<file path="config.mk">
export PLATFORM = ihp-sg13g2
export DESIGN_NAME = pll_clock_sequencer
export DESIGN_NICKNAME = d
export VERILOG_FILES = /design/src/rtl/pll_seq_pkg.sv /design/src/rtl/clken_divider.sv /design/src/rtl/pll_clock_sequencer.sv
export SDC_FILE = /design/constraint.sdc
export NUM_CORES = 1
export LEC_CHECK = 0
export ABC_CLOCK_PERIOD_IN_PS = 1300
export BUFFER_PORTS_ARGS = -buffer_cell sg13g2_buf_2
export CELL_PAD_IN_SITES_DETAIL_PLACEMENT = 1
export CELL_PAD_IN_SITES_GLOBAL_PLACEMENT = 2
export CORE_ASPECT_RATIO = 1.75
export CORE_MARGIN = 22
export CORE_UTILIZATION = 38
export DETAILED_ROUTE_END_ITERATION = 7
export PLACE_DENSITY = 0.88
export RECOVER_POWER = 100
export REMOVE_ABC_BUFFERS = 1
export SLEW_MARGIN = 0
export SYNTH_ARGS = -nofsm -noshare
export SYNTH_HDL_FRONTEND = slang
export SYNTH_HIERARCHICAL = 1
export SYNTH_SLANG_ARGS = --single-unit
</file>
<file path="constraint.sdc">
create_clock -name clk -period 1.3 [get_ports clk]
set_input_delay 0.26 -clock clk [delete_from_list [all_inputs] [get_ports clk]]
set_output_delay 0.26 -clock clk [all_outputs]
set_load 0.02 [all_outputs]
</file>
<file path="src/rtl/pll_seq_pkg.sv">
// Shared types and helpers for the PLL clock sequencer.
package pll_seq_pkg;

    localparam int LOSS_CNT_W = 8;

    typedef enum logic [2:0] {
        PLL_RST,
        WAIT_LOCK,
        STABLE,
        RELEASE,
        RUN,
        FAULT
    } state_e;

    // Bits needed to hold values 0..max_val (at least 1).
    function automatic int cnt_width(input int unsigned max_val);
        return (max_val < 2) ? 1 : $clog2(max_val + 1);
    endfunction

endpackage

</file>
<file path="src/rtl/clken_divider.sv">
// Per-channel clock-enable divider: strobe every d+1 cycles, shadowed divisor
// reloaded on counter wrap (or immediately while the channel is held in reset).
module clken_divider #(
    parameter int DIV_W = 8
) (
    input  logic             clk,
    input  logic             reset,
    input  logic             chan_rst,
    input  logic             wr,
    input  logic [DIV_W-1:0] val,
    output logic             clk_en
);

    logic [DIV_W-1:0] shadow;
    logic [DIV_W-1:0] active;
    logic [DIV_W-1:0] cnt;
    logic             wrap;

    assign wrap   = (cnt == active);
    assign clk_en = !chan_rst && wrap;

    always_ff @(posedge clk or posedge reset) begin
        if (reset) begin
            shadow <= '0;
            active <= '0;
            cnt    <= '0;
        end else begin
            if (wr) begin
                shadow <= val;
            end
            // A write landing on a wrap cycle waits for the next wrap.
            if (chan_rst) begin
                cnt    <= '0;
                active <= wr ? val : shadow;
            end else if (wrap) begin
                cnt    <= '0;
                active <= shadow;
            end else begin
                cnt <= cnt + 1'b1;
            end
        end
    end

endmodule

</file>
<file path="src/rtl/pll_clock_sequencer.sv">
// PLL reset/lock sequencer with ordered channel reset release and programmable
// clock-enable dividers. Define PLL_SEQ_RETRY_EN to re-lock after lock loss.
module pll_clock_sequencer
    import pll_seq_pkg::*;
#(
    parameter int NUM_CH             = 3,
    parameter int DIV_W              = 8,
    parameter int PLL_RST_CYCLES     = 16,
    parameter int LOCK_STABLE_CYCLES = 256,
    parameter int LOCK_TIMEOUT       = 4096,
    parameter int RELEASE_GAP        = 4,
    parameter int SYNC_STAGES        = 2,
    localparam int SEL_W             = (NUM_CH > 1) ? $clog2(NUM_CH) : 1
) (
    input  logic                  clk,
    input  logic                  reset,
    input  logic                  pll_lock_i,
    output logic                  pll_resetb_o,
    input  logic                  div_wr_i,
    input  logic [SEL_W-1:0]      div_sel_i,
    input  logic [DIV_W-1:0]      div_val_i,
    output logic [NUM_CH-1:0]     clk_en_o,
    output logic [NUM_CH-1:0]     rst_o,
    output logic                  ready_o,
    output logic [LOSS_CNT_W-1:0] lock_loss_cnt_o
);

    localparam int REL_LAST = (NUM_CH - 1) * RELEASE_GAP;
    localparam int MAX_A    = (PLL_RST_CYCLES > LOCK_TIMEOUT) ? PLL_RST_CYCLES : LOCK_TIMEOUT;
    localparam int MAX_B    = (LOCK_STABLE_CYCLES > REL_LAST) ? LOCK_STABLE_CYCLES : REL_LAST;
    localparam int CNT_W    = cnt_width((MAX_A > MAX_B) ? MAX_A : MAX_B);

    localparam logic [CNT_W-1:0] RST_END    = CNT_W'(PLL_RST_CYCLES - 1);
    localparam logic [CNT_W-1:0] TO_END     = CNT_W'(LOCK_TIMEOUT - 1);
    localparam logic [CNT_W-1:0] STABLE_END = CNT_W'(LOCK_STABLE_CYCLES - 1);
    localparam logic [CNT_W-1:0] REL_END    = CNT_W'(REL_LAST);

    logic [SYNC_STAGES-1:0] lock_sync;
    logic                   lock_s;
    state_e                 state, state_d;
    logic [CNT_W-1:0]       cnt, cnt_d;
    logic [NUM_CH-1:0]      rst_q, rst_d;
    logic [LOSS_CNT_W-1:0]  loss_cnt, loss_d;

    assign lock_s = lock_sync[SYNC_STAGES-1];

    always_ff @(posedge clk or posedge reset) begin
        if (reset) begin
            lock_sync <= '0;
            state     <= PLL_RST;
            cnt       <= '0;
            rst_q     <= '1;
            loss_cnt  <= '0;
        end else begin
            lock_sync <= {lock_sync[SYNC_STAGES-2:0], pll_lock_i};
            state     <= state_d;
            cnt       <= cnt_d;
            rst_q     <= rst_d;
            loss_cnt  <= loss_d;
        end
    end

    always_comb begin
        state_d = state;
        cnt_d   = cnt + 1'b1;
        rst_d   = rst_q;
        loss_d  = loss_cnt;
        unique case (state)
            PLL_RST: begin
                rst_d = '1;
                if (cnt == RST_END) begin
                    state_d = WAIT_LOCK;
                    cnt_d   = '0;
                end
            end
            WAIT_LOCK: begin
                if (lock_s) begin
                    state_d = STABLE;
                    cnt_d   = '0;
                end else if (cnt == TO_END) begin
                    state_d = PLL_RST;
                    cnt_d   = '0;
                end
            end
            STABLE, RELEASE, RUN: begin
                if (!lock_s) begin
`ifdef PLL_SEQ_RETRY_EN
                    state_d = PLL_RST;
`else
                    state_d = FAULT;
`endif
                    cnt_d = '0;
                    rst_d = '1;
                    if (loss_cnt != '1) begin
                        loss_d = loss_cnt + 1'b1;
                    end
                end else if (state == STABLE) begin
                    if (cnt == STABLE_END) begin
                        state_d  = RELEASE;
                        cnt_d    = '0;
                        rst_d[0] = 1'b0;
                    end
                end else if (state == RELEASE) begin
                    // cnt tracks cycles since RELEASE entry; channel i drops at i*GAP.
                    for (int unsigned i = 0; i < NUM_CH; i++) begin
                        if (32'(cnt) + 32'd1 >= i * 32'(RELEASE_GAP)) begin
                            rst_d[i] = 1'b0;
                        end
                    end
                    if (cnt == REL_END) begin
                        state_d = RUN;
                    end
                end else begin
                    cnt_d = cnt;
                end
            end
            FAULT: begin
                cnt_d = cnt;
                rst_d = '1;
            end
            default: begin
                state_d = PLL_RST;
                cnt_d   = '0;
                rst_d   = '1;
            end
        endcase
    end

    assign pll_resetb_o    = (state != PLL_RST);
    assign ready_o         = (state == RUN);
    assign rst_o           = rst_q;
    assign lock_loss_cnt_o = loss_cnt;

    for (genvar g = 0; g < NUM_CH; g++) begin : g_div
        clken_divider #(
            .DIV_W(DIV_W)
        ) u_div (
            .clk      (clk),
            .reset    (reset),
            .chan_rst (rst_q[g]),
            .wr       (div_wr_i && (div_sel_i == SEL_W'(g))),
            .val      (div_val_i),
            .clk_en   (clk_en_o[g])
        );
    end

endmodule

</file>
==> summary.md, run 1 <==
| Metric | Value |
|---|---|
| Clock Latency Late Sink | `0.30 ns` |
| Die Wd | `161.4 um` |
| Share of the synthesized area in the top cell type | `53.97%` |
| WL final | `17,670 um` |
| Pre-Repair DR Iteration Count | `4` |
| Most frequent cells in the layout | `buf_1 (87), dfrbpq_1 (81), nand2_1 (50)` |
| Fin. Hold Viols | `0` |
| Worst Hold End | `lock_sync[0]` |
| Vias in the first global route | `4,058` |
| Routed via count | `3,907` |
| Worst Hold Class | `in -> reg` |
| Area leader, netlist | `dfrbpq_1` |
| Min-delay src | `pll_lock_i` |
| Final setup fails | `3` |
| Vias/cell | `6.241` |
| Run status | `finished, violations left` |
| Post-Syn Area | `9168 um^2` |
| Register area share after synthesis | `53.97%` |
| Power per Cell Area | `947.1 nW/um^2` |
| RSZ-0062 raised after global routing | `yes` |
| Die area | `40,270 um^2` |
| Post-synth top flop | `dfrbpq_1` |
| WL/cell | `28.22 um` |
| Yosys cell types | `35` |
| Max-fanout violation count | `1` |
| Crit Reg-Reg Startpoint | `cnt[5]` |
| Cell count of the worst reg-to-reg path | `7` |
| Final worst-path cycle share | `109.1%` |
| Global-route wire length before repair | `28,000 um` |
| Mapped Cells | `498` |
| Routability Congestion | `0.5022` |
| Reg-to-Reg End | `state[0]` |
| CTS sink count | `101` |
| Worst slew pin tran | `0.2686 ns` |
| Syn avg cell area | `18.41 um^2` |
| H-tree depth | `4` |
| Die Height | `249.5 um` |
| Initial core utilization | `38.35%` |
| Final cell count without fillers | `626` |
| Row cnt | `54` |
| Clock buffer depth | `2` |
| Pin count of the biggest net entering global routing | `17` |
| CORE AREA | `23,910 um^2` |
| Flops & latches, synth | `101` |
| Worst hold path depth | `1` |
| Max_cap viols | `0` |
| Nets@finish | `631` |
| CP Launch Type | `register` |
| Fmax | `704.7 MHz` |
| Rel. slew slack | `89.29%` |
| Post-route setup TNS | `-0.2443 ns` |
| Max-slew violation count | `0` |
| R2R setup slack | `0.03 ns` |
| Maximum vdd drop | `9.529 mV` |
| Total grt overflow | `0` |
| Leak | `829.3 nW` |
| Crit Path Max Fanout | `2` |
| Fillcell total | `1,582` |
| Post-DP HPWL | `13,270 um` |
| TritonCTS Buffers | `17` |
| Total GRT Usage | `6.170%` |
| Area Overhead vs Synth | `18.03%` |
| Slack of the critical path | `-0.1189 ns` |
| DRC viols | `0` |
| WP data arrival | `1.16 ns` |
| WP data required | `1.04 ns` |
| Syn. warnings | `6` |
| Fraction of layout cells with a size suffix above 1 | `14.22%` |
| Setup Skew | `0.004021 ns` |
| Top Ports | `30` |
| Initial antenna violation count | `0` |
| N_diodes | `0` |
| DP Cell Count | `566` |
| Fin crit period | `1.419 ns` |
| Cts hold-fix bufs | `0` |
| Worst setup EP type | `output pin` |
| Area contributors post-synth | `dfrbpq_1 (54%), xor2_1 (6.2%), mux2_1 (4.9%), o21ai_1 (4.8%), nand2_1 (3.9%)` |
| Clk slew on worst S/H paths | `0.03 ns` |
| Root Buffer | `buf_8` |
| Tap cell count | `0` |
| Most common cell after layout, fill and taps aside | `buf_1` |
| Initial DRC Count | `173` |
| TritonCTS clock tree | `built` |
| Failing checks | `fanout limit, setup timing` |
| Antenna Nets Post-Route | `0` |
| I/O Buffers | `29` |
| Crit Path Class | `reg -> out` |
## critical path, cell delays in order (launching register included)
cell      delay (ns)
dfrbpq_2        0.19
xor2_1          0.11
nor4_2          0.18
buf_1           0.12
nand2_2         0.08
nor2_2          0.09
buf_8           0.10
## worst max path at each step
stage | from | endpoint | slack, ns | cells after the start
finish | g_div[2].u_div/cnt[1] | clk_en_o[2] | -0.12 | 6
global route | g_div[2].u_div/cnt[1] | clk_en_o[2] | -0.21 | 6
CTS | g_div[1].u_div/cnt[2] | clk_en_o[1] | -0.07 | 5
detailed placement | cnt[3] | state[0] | 0.08 | 6
global placement | div_wr_i | g_div[1].u_div/active[5] | 0.12 | 8
floorplan | div_wr_i | g_div[0].u_div/active[0] | 0.01 | 6
## synthesized netlist by cell type (2+ instances only)
cell,n
a21o_1,26
a21oi_1,10
a21oi_2,3
a22oi_1,6
and2_1,8
and3_1,3
and4_1,4
buf_1,13
buf_8,2
dfrbpq_1,101
inv_1,15
mux2_1,25
nand2_1,49
nand2_2,3
nand2b_1,30
nand2b_2,3
nand3_1,16
nand4_1,4
nor2_1,46
nor2b_1,5
nor3_1,3
nor3_2,3
nor4_1,2
nor4_2,6
o21ai_1,49
or4_1,2
xnor2_1,15
xor2_1,39
## where the power goes
group	switching (W)	total (W)	internal [W]
Clock	0.000946	0.00281	0.00187
Sequential	0.000306	0.00536	0.00505
Combinational	0.00117	0.00207	0.000906
Total	0.00242	0.0102	0.00783
## state kept, by name, summed over array words and instances (netlist names)
| name | count |
|---|---|
| g_div.u_div/active | 24 |
| g_div.u_div/cnt | 24 |
| g_div.u_div/shadow | 24 |
| cnt | 13 |
| lock_loss_cnt_o | 8 |
| rst_o | 3 |
| state | 3 |
| lock_sync | 2 |
## cell families after synthesis
logic type                after synthesis  synth area share [%]
and+or+nand+nor                       192                 19.16
DFF                                   101                 53.97
AOI/OAI and AO/OA                      95                 10.78
xor gates and xnor gates               54                 8.550
buffers and inverters                  31                 2.593
muxes                                  25                 4.948
## metal layers
layer   global-route usage (%)  vias to the layer above  wire length (um)
Metal1                       -                     2027                 -
Metal2                   19.24                     1828             11640
Metal3                   6.961                       52              5549
Metal4                       0                        0               472
Metal5                       0                        -                 0
## per-stage QoR
step                utilization, %  hold slack, ns  cell area [um^2]  setup slack [ns]  power, W
floorplan                        -          0.1836              9012           0.01212  0.006664
global placement             40.76          0.1853              9745            0.1203  0.007263
detailed placement           40.76          0.1848              9745           0.07602  0.007369
CTS                          45.32         0.03184             10830          -0.06532   0.01031
global route                 45.26         0.01840             10820           -0.2075   0.01067
finish                       45.26         0.05014             10820           -0.1189   0.01025
## timing repair
item | in CTS | in global routing
resized for setup | 23 | 15
endpoints found under the setup margin | 5 | 33
setup buffers | 29 | 16
pin swaps | 24 | 16
## area by class of cell
| class | count | area, um^2 | area share, % |
|---|---|---|---|
| multi-input combinational | 366 | 3983 | 36.80 |
| timing repair buffer | 116 | 963.4 | 8.903 |
| clock buffer | 17 | 749.3 | 6.925 |
| inverter | 15 | 81.65 | 0.7545 |
| sequential | 101 | 4984 | 46.06 |
| clock inverter | 11 | 59.88 | 0.5533 |
Power figures use the tool's default switching activity.
==> run 2, diff against run 1 <==
--- a/config.mk
+++ b/config.mk
@@ -11,13 +11,12 @@
 export CELL_PAD_IN_SITES_GLOBAL_PLACEMENT = 2
 export CORE_ASPECT_RATIO = 1.75
 export CORE_MARGIN = 22
-export CORE_UTILIZATION = 38
+export CORE_UTILIZATION = 39
 export DETAILED_ROUTE_END_ITERATION = 7
-export PLACE_DENSITY = 0.88
+export PLACE_DENSITY = 0.89
 export RECOVER_POWER = 100
 export REMOVE_ABC_BUFFERS = 1
 export SLEW_MARGIN = 0
 export SYNTH_ARGS = -nofsm -noshare
 export SYNTH_HDL_FRONTEND = slang
-export SYNTH_HIERARCHICAL = 1
 export SYNTH_SLANG_ARGS = --single-unit
==> constraint.sdc (replaced) <==
create_clock -name clk -period 1.3 [get_ports clk]
set_input_delay 0.26 -clock clk [delete_from_list [all_inputs] [get_ports clk]]
set_output_delay 0.26 -clock clk [all_outputs]
set_load 0.1 [all_outputs]
==> summary.md, run 2 <==
| Metric | Value |
|---|---|
| Clk slew on worst S/H paths | `0.03 ns (about the same)` |
| TritonCTS Buffers | `17 (unchanged)` |
| Crit Path Max Fanout | `2 (unchanged)` |
| WP data arrival | `1.11 ns (-0.05 ns)` |
| Fraction of layout cells with a size suffix above 1 | `15.44% (+1.2 points)` |
| Register area share after synthesis | `53.26% (-0.71 points)` |
| Die Height | `248.2 um (-0.53%)` |
| Worst slew pin tran | `0.5817 ns (+0.3131 ns)` |
| CTS sink count | `101 (unchanged)` |
| Final setup fails | `6 (+3)` |
| Syn avg cell area | `19.77 um^2 (+7.4%)` |
| Post-DP HPWL | `13,010 um (-2.0%)` |
| Pre-Repair DR Iteration Count | `4 (unchanged)` |
| DRC viols | `0 (unchanged)` |
| Crit Path Class | `reg -> out` |
| Biggest regs | `g_div.u_div.active: 24 flops, g_div.u_div.cnt: 24 flops, g_div.u_div.shadow: 24 flops` |
| Synth top cells by count | `dfrbpq_1 (101), mux2_1 (72), nor2_1 (41), xnor2_1 (39), o21ai_1 (31)` |
| Crit-path cells | `xnor2_1 > nand4_1 > buf_2 > nor3_2 > buf_16` |
| Setup Skew | `0.006748 ns (+0.002727 ns)` |
| Row cnt | `53 (-1.9%)` |
| Area leader, netlist | `dfrbpq_1` |
| Max_cap viols | `0 (unchanged)` |
| Initial core utilization | `39.92% (+1.6 points)` |
| Syn. warnings | `1 (-5)` |
| Nets@finish | `588 (-6.8%)` |
| Vias in the first global route | `3,865 (-4.8%)` |
| Fmax | `730.4 MHz (+3.6%)` |
| Top-count cell post-synth | `dfrbpq_1` |
| Root Buffer | `buf_8` |
| Area Overhead vs Synth | `16.60%` |
| I/O Buffers | `29 (unchanged)` |
| Rel. slew slack | `76.80% (-12 points)` |
| Antenna Nets Post-Route | `0 (unchanged)` |
| WL final | `17,620 um (-0.24%)` |
| Clock Latency Late Sink | `0.30 ns (about the same)` |
| Die area | `39,870 um^2 (-0.99%)` |
| Area contributors post-synth | `dfrbpq_1 (53%), mux2_1 (14%), xnor2_1 (6.1%), nor2_1 (3.2%), o21ai_1 (3.0%)` |
| Worst Hold Class | `in -> reg` |
| Most common cell after layout, fill and taps aside | `buf_1` |
| Max-fanout violation count | `1 (unchanged)` |
| Yosys cell types | `31 (-11%)` |
| Failing checks | `fanout limit, setup timing` |
| Post-route setup TNS | `-0.2139 ns (+0.03040 ns)` |
| Final worst-path cycle share | `105.3% (-3.8 points)` |
| Initial antenna violation count | `0 (unchanged)` |
| Tap cell count | `0 (unchanged)` |
| Critical Path Max Stage Delay | `0.19 ns (about the same)` |
| Clock buffer depth | `2 (unchanged)` |
| Initial DRC Count | `182 (+5.2%)` |
| Post-Syn Area | `9290 um^2 (+1.3%)` |
| CORE AREA | `23,270 um^2 (-2.7%)` |
| CP Launch Type | `register` |
| Run status | `finished, violations left` |
| H-tree depth | `4 (unchanged)` |
| Share of the synthesized area in the top cell type | `53.26% (-0.71 points)` |
| Post-synth top flop | `dfrbpq_1` |
| Mapped Cells | `470 (-5.6%)` |
| Vias/cell | `6.448 (+3.3%)` |
| WL/cell | `30.23 um (+7.1%)` |
| Pin count of the biggest net entering global routing | `17 (unchanged)` |
| Metal4 Wirelength | `335 um (-29%)` |
| Worst setup EP type | `output pin` |
| Slowest cell on the critical path | `dfrbpq_2` |
| Total GRT Usage | `6.092% (-0.078 points)` |
| Fin. Hold Viols | `0 (unchanged)` |
| Fin crit period | `1.369 ns (-0.04990 ns)` |
| Total grt overflow | `0 (unchanged)` |
| Final core utilization | `46.55% (+1.3 points)` |
| Maximum vdd drop | `9.890 mV (+3.8%)` |
| Max-slew violation count | `0 (unchanged)` |
| Most frequent cells in the layout | `buf_1 (90), mux2_1 (72), dfrbpq_1 (68)` |
| Flops & latches, synth | `101 (unchanged)` |
| Power per Cell Area | `912.1 nW/um^2 (-3.7%)` |
| Die Wd | `160.7 um (-0.46%)` |
| Leak | `788.7 nW (-4.9%)` |
| WL Metal2 | `11,500 um (-1.2%)` |
| Top Ports | `30 (unchanged)` |
| WP data required | `1.04 ns (about the same)` |
| Global-route wire length before repair | `27,100 um (-3.2%)` |
| TritonCTS clock tree | `built` |
| Slack of the critical path | `-0.06905 ns (+0.04990 ns)` |
| RSZ-0062 raised after global routing | `yes` |
| N_diodes | `0 (unchanged)` |
| Routability Congestion | `0.4815 (-4.1%)` |
| Hold Slack | `0.04742 ns (-0.002718 ns)` |
| Metal3 wire len | `5782 um (+4.2%)` |
| Routed via count | `3,759 (-3.8%)` |
run 2: logic make-up (layout without fill, tap and decap cells):
logic type             Yosys count  after routing  synth area share (%)
AO/OA/AOI/OAI                   57             57                 6.093
XOR/XNOR                        53             53                 8.281
buffers and inverters           48            161                 4.863
flip-flops                     101            101                 53.26
multiplexers                    72             72                 14.06
AND/OR/NAND/NOR                139            139                 13.44
run 2: final cells by class:
class	instances	area, um^2
multi-input combinational	321	3923
clock inverter	11	59.88
sequential	101	5008
fill	1534	12440
clock buffer	17	749.3
inverter	18	101.6
timing repair buffer	115	990.7
run 2: repair_timing:
item                                    CTS  global route
hold buffers                              0             0
resized for setup                        35            23
pin swaps                                13            13
endpoints found under the setup margin   15            41
setup buffers                            20            15
run 2: metal layers:
layer   share of wire, %  vias to the layer above  GRT usage [%]
Metal1                 -                     1910              -
Metal2                65                     1792          18.60
Metal3                33                       57          7.180
Metal4               1.9                        0              0
Metal5                 0                        -              0
run 2: report_power, final:
group	internal, W	switching, W
logic	0.000761	0.00120
registers	0.00485	0.000278
clock network	0.00187	0.000926
total	0.00748	0.00240
run 2: per-stage QoR:
stage / power, W / cells / cell area (um^2) / setup slack, ns
2_1_floorplan: 0.006457 / 440 / 8940 / -0.9063
3_3_place_gp: 0.006962 / 520 / 9654 / 0.03813
3_5_place_dp: 0.007038 / 521 / 9662 / -0.01838
4_1_cts: 0.009939 / 569 / 10730 / -0.07161
5_1_grt: 0.01025 / 583 / 10830 / -0.1416
6_report: 0.009880 / 583 / 10830 / -0.06905
run 2: final timing paths:
| kind | cells after the start | end | slack [ns] | startpoint |
|---|---|---|---|---|
| setup / recovery | 5 | clk_en_o[0] | -0.07 | g_div[0].u_div.cnt[2] |
| hold / removal | 1 | lock_sync[0] | 0.05 | pll_lock_i |
| setup reg to reg | 8 | g_div[2].u_div.active[7] | -0.03 | g_div[2].u_div.cnt[4] |
| hold reg to reg | 0 | lock_sync[1] | 0.19 | lock_sync[0] |
| max in group asynchronous | 5 | g_div[1].u_div.active[7] | 0.37 | reset |
| min in group asynchronous | 2 | g_div[0].u_div.cnt[7] | 0.29 | reset |
run 2: critical path, delay by kind of cell (launching register included):
| kind | cells | cell delay [ns] |
|---|---|---|
| xor+xnor | 1 | 0.09 |
| flops | 1 | 0.19 |
| buf+inv | 2 | 0.25 |
| simple gates | 2 | 0.27 |
==> run 3, diff against run 2 <==
--- a/config.mk
+++ b/config.mk
@@ -16,6 +16,7 @@
 export PLACE_DENSITY = 0.89
 export RECOVER_POWER = 100
 export REMOVE_ABC_BUFFERS = 1
+export SETUP_SLACK_MARGIN = 0.02
 export SLEW_MARGIN = 0
 export SYNTH_ARGS = -nofsm -noshare
 export SYNTH_HDL_FRONTEND = slang
==> summary.md, run 3 (same netlist as run 2, synthesis figures left out) <==
| Metric | Value |
|---|---|
| Worst Hold Class | `in -> reg` |
| Initial core utilization | `39.92% (unchanged)` |
| Fin area | `10,880 um^2 (+0.47%)` |
| Initial antenna violation count | `0 (unchanged)` |
| Hold Slack | `0.04763 ns (+0.0002100 ns)` |
| Vias in the first global route | `3,871 (+0.16%)` |
| WP data required | `1.04 ns (about the same)` |
| Max-fanout violation count | `1 (unchanged)` |
| Fin crit period | `1.369 ns (-0.0002887 ns)` |
| WP data arrival | `1.11 ns (about the same)` |
| CORE AREA | `23,270 um^2 (unchanged)` |
| Fin. Hold Viols | `0 (unchanged)` |
| Final setup fails | `14 (+8)` |
| Worst slew pin tran | `0.5845 ns (+0.002842 ns)` |
| Rel. slew slack | `76.69% (-0.11 points)` |
| Fmax | `730.6 MHz (about the same)` |
| Most common cell after layout, fill and taps aside | `buf_1` |
| Crit Path Class | `reg -> out` |
| DRC viols | `0 (unchanged)` |
| Most frequent cells in the layout | `buf_1 (87), mux2_1 (72), dfrbpq_1 (65)` |
| Levels on crit path | `4 (-1)` |
| Tap cell count | `0 (unchanged)` |
| Slack of the critical path | `-0.06876 ns (+0.0002887 ns)` |
| Maximum vdd drop | `9.891 mV (about the same)` |
| Total GRT Usage | `6.095% (about the same)` |
| Cell count of the worst reg-to-reg path | `8 (unchanged)` |
| WL/cell | `30.57 um (+1.1%)` |
| Clk slew on worst S/H paths | `0.03 ns (about the same)` |
| Antenna Nets Post-Route | `0 (unchanged)` |
| N_diodes | `0 (unchanged)` |
| CTS sink count | `101 (unchanged)` |
| Biggest regs | `g_div.u_div.active: 24 flops, g_div.u_div.cnt: 24 flops, g_div.u_div.shadow: 24 flops` |
| Post-DP HPWL | `13,010 um (unchanged)` |
| Cell Int Power | `0.007524 W (+0.62%)` |
| Pin count of the biggest net entering global routing | `17 (unchanged)` |
| Final worst-path cycle share | `105.3% (about the same)` |
| Crit-path leading delay family | `simple AND/OR/NAND/NOR gates` |
| TritonCTS Buffers | `17 (unchanged)` |
| Failing checks | `fanout limit, setup timing` |
| Worst path bufs/invs | `1 (-1)` |
| Slowest cell on the critical path | `dfrbpq_2` |
| Clock buffer depth | `2 (unchanged)` |
| H-tree depth | `4 (unchanged)` |
| RSZ-0062 raised after global routing | `yes` |
| Power per Cell Area | `913.8 nW/um^2 (+0.18%)` |
| Nets@finish | `588 (unchanged)` |
| Vias/cell | `6.480 (+0.51%)` |
| Worst setup EP type | `output pin` |
| Tot Pwr | `0.009945 W (+0.65%)` |
| Die area | `39,870 um^2 (unchanged)` |
| Pre-Repair DR Iteration Count | `4 (unchanged)` |
| Critical Path Max Stage Delay | `0.20 ns (about the same)` |
| Die Wd | `160.7 um (unchanged)` |
| Root Buffer | `buf_8` |
| Top Ports | `30 (unchanged)` |
| Run status | `finished, violations left` |
| Area Overhead vs Synth | `17.15%` |
| Clock Latency Late Sink | `0.30 ns (about the same)` |
| Routability Congestion | `0.4815 (unchanged)` |
| Setup Skew | `0.006207 ns (-0.0005404 ns)` |
| Crit Path Max Fanout | `3 (+1)` |
| Comb pwr share | `20.2% (+0.4 points)` |
| Leak | `787.2 nW (-0.19%)` |
| Clock Power Share | `28.1% (-0.2 points)` |
| Fraction of layout cells with a size suffix above 1 | `16.64% (+1.2 points)` |
| P_sw | `0.002420 W (+0.77%)` |
| Global-route wire length before repair | `27,120 um (about the same)` |
| Die Height | `248.2 um (unchanged)` |
| Max-slew violation count | `0 (unchanged)` |
| Max_cap viols | `0 (unchanged)` |
| Switch share | `24.33% (+0.029 points)` |
| Total grt overflow | `0 (unchanged)` |
| DP Area | `9662 um^2 (unchanged)` |
| CP Launch Type | `register` |
| Routed via count | `3,778 (+0.51%)` |
| Worst hold path depth | `1 (unchanged)` |
| Initial DRC Count | `219 (+20%)` |
| TritonCTS clock tree | `built` |
| WL final | `17,820 um (+1.1%)` |
| Share of power burned in registers | `51.7% (-0.2 points)` |
| Crit-path cells | `xnor2_1 > nand4_1 > nor3_2 > buf_16` |
| Row cnt | `53 (unchanged)` |
| I/O Buffers | `29 (unchanged)` |
## run 3: per-layer routing
metal,GRT usage (%),up-vias,wire (um)
Metal5,0,-,0
Metal2,18.60,1805,11510
Metal4,0,0,455
Metal3,7.189,64,5852
Metal1,-,1909,-
## run 3: stage by stage
stage	utilization [%]	TNS, ns	cells	setup WS, ns
after floorplan	-	-94.38	440	-0.9063
after global placement	41.49	0	520	0.03813
after detailed placement	41.52	-0.05856	521	-0.01838
after CTS	46.18	-0.1674	569	-0.07161
after global routing	46.76	-2.427	583	-0.1433
final	46.76	-0.4094	583	-0.06876
## run 3: path summary, 6_finish.rpt
kind | start | end | slack, ns
worst max-delay path | g_div[0].u_div.cnt[5] | clk_en_o[0] | -0.07
worst min-delay path | pll_lock_i | lock_sync[0] | 0.05
worst max register to register | g_div[2].u_div.cnt[4] | g_div[2].u_div.active[7] | -0.06
worst min register to register | lock_sync[0] | lock_sync[1] | 0.19
max in group asynchronous | reset | g_div[1].u_div.active[7] | 0.36
min in group asynchronous | reset | g_div[0].u_div.cnt[7] | 0.29
## run 3: layout make-up
type,instances,area [um^2]
multi-input cells,321,3923
inverters,18,103.4
fillers,1537,12390
repair buffers,115,1034
clock inverters,11,59.88
clock buffers,17,749.3
flip-flops and latches,101,5013
## run 3: power groups by stage
stage,combinational [W],sequential [W],clock (W)
after floorplan,0.00114,0.00532,0
after global placement,0.00184,0.00512,0
after detailed placement,0.00190,0.00514,0
after CTS,0.00197,0.00513,0.00284
after global routing,0.00219,0.00518,0.00294
final,0.00201,0.00514,0.00280
## run 3: repair_timing
item,CTS,global route
setup buffers,20,15
hold buffers,0,0
endpoints found under the hold margin,0,0
resized for setup,39,27
setup endpoints to repair,19,42
pin swaps,13,18
## run 3: worst reg2reg max path, stage delays in order (launching register included)
cell and delay (ns):
dfrbpq_2 0.20, xnor2_1 0.10, nand4_1 0.13, buf_1 0.12, dlygate4sd1_1 0.18, nor2_2 0.07
buf_8 0.10, mux2_1 0.18, mux2_1 0.15
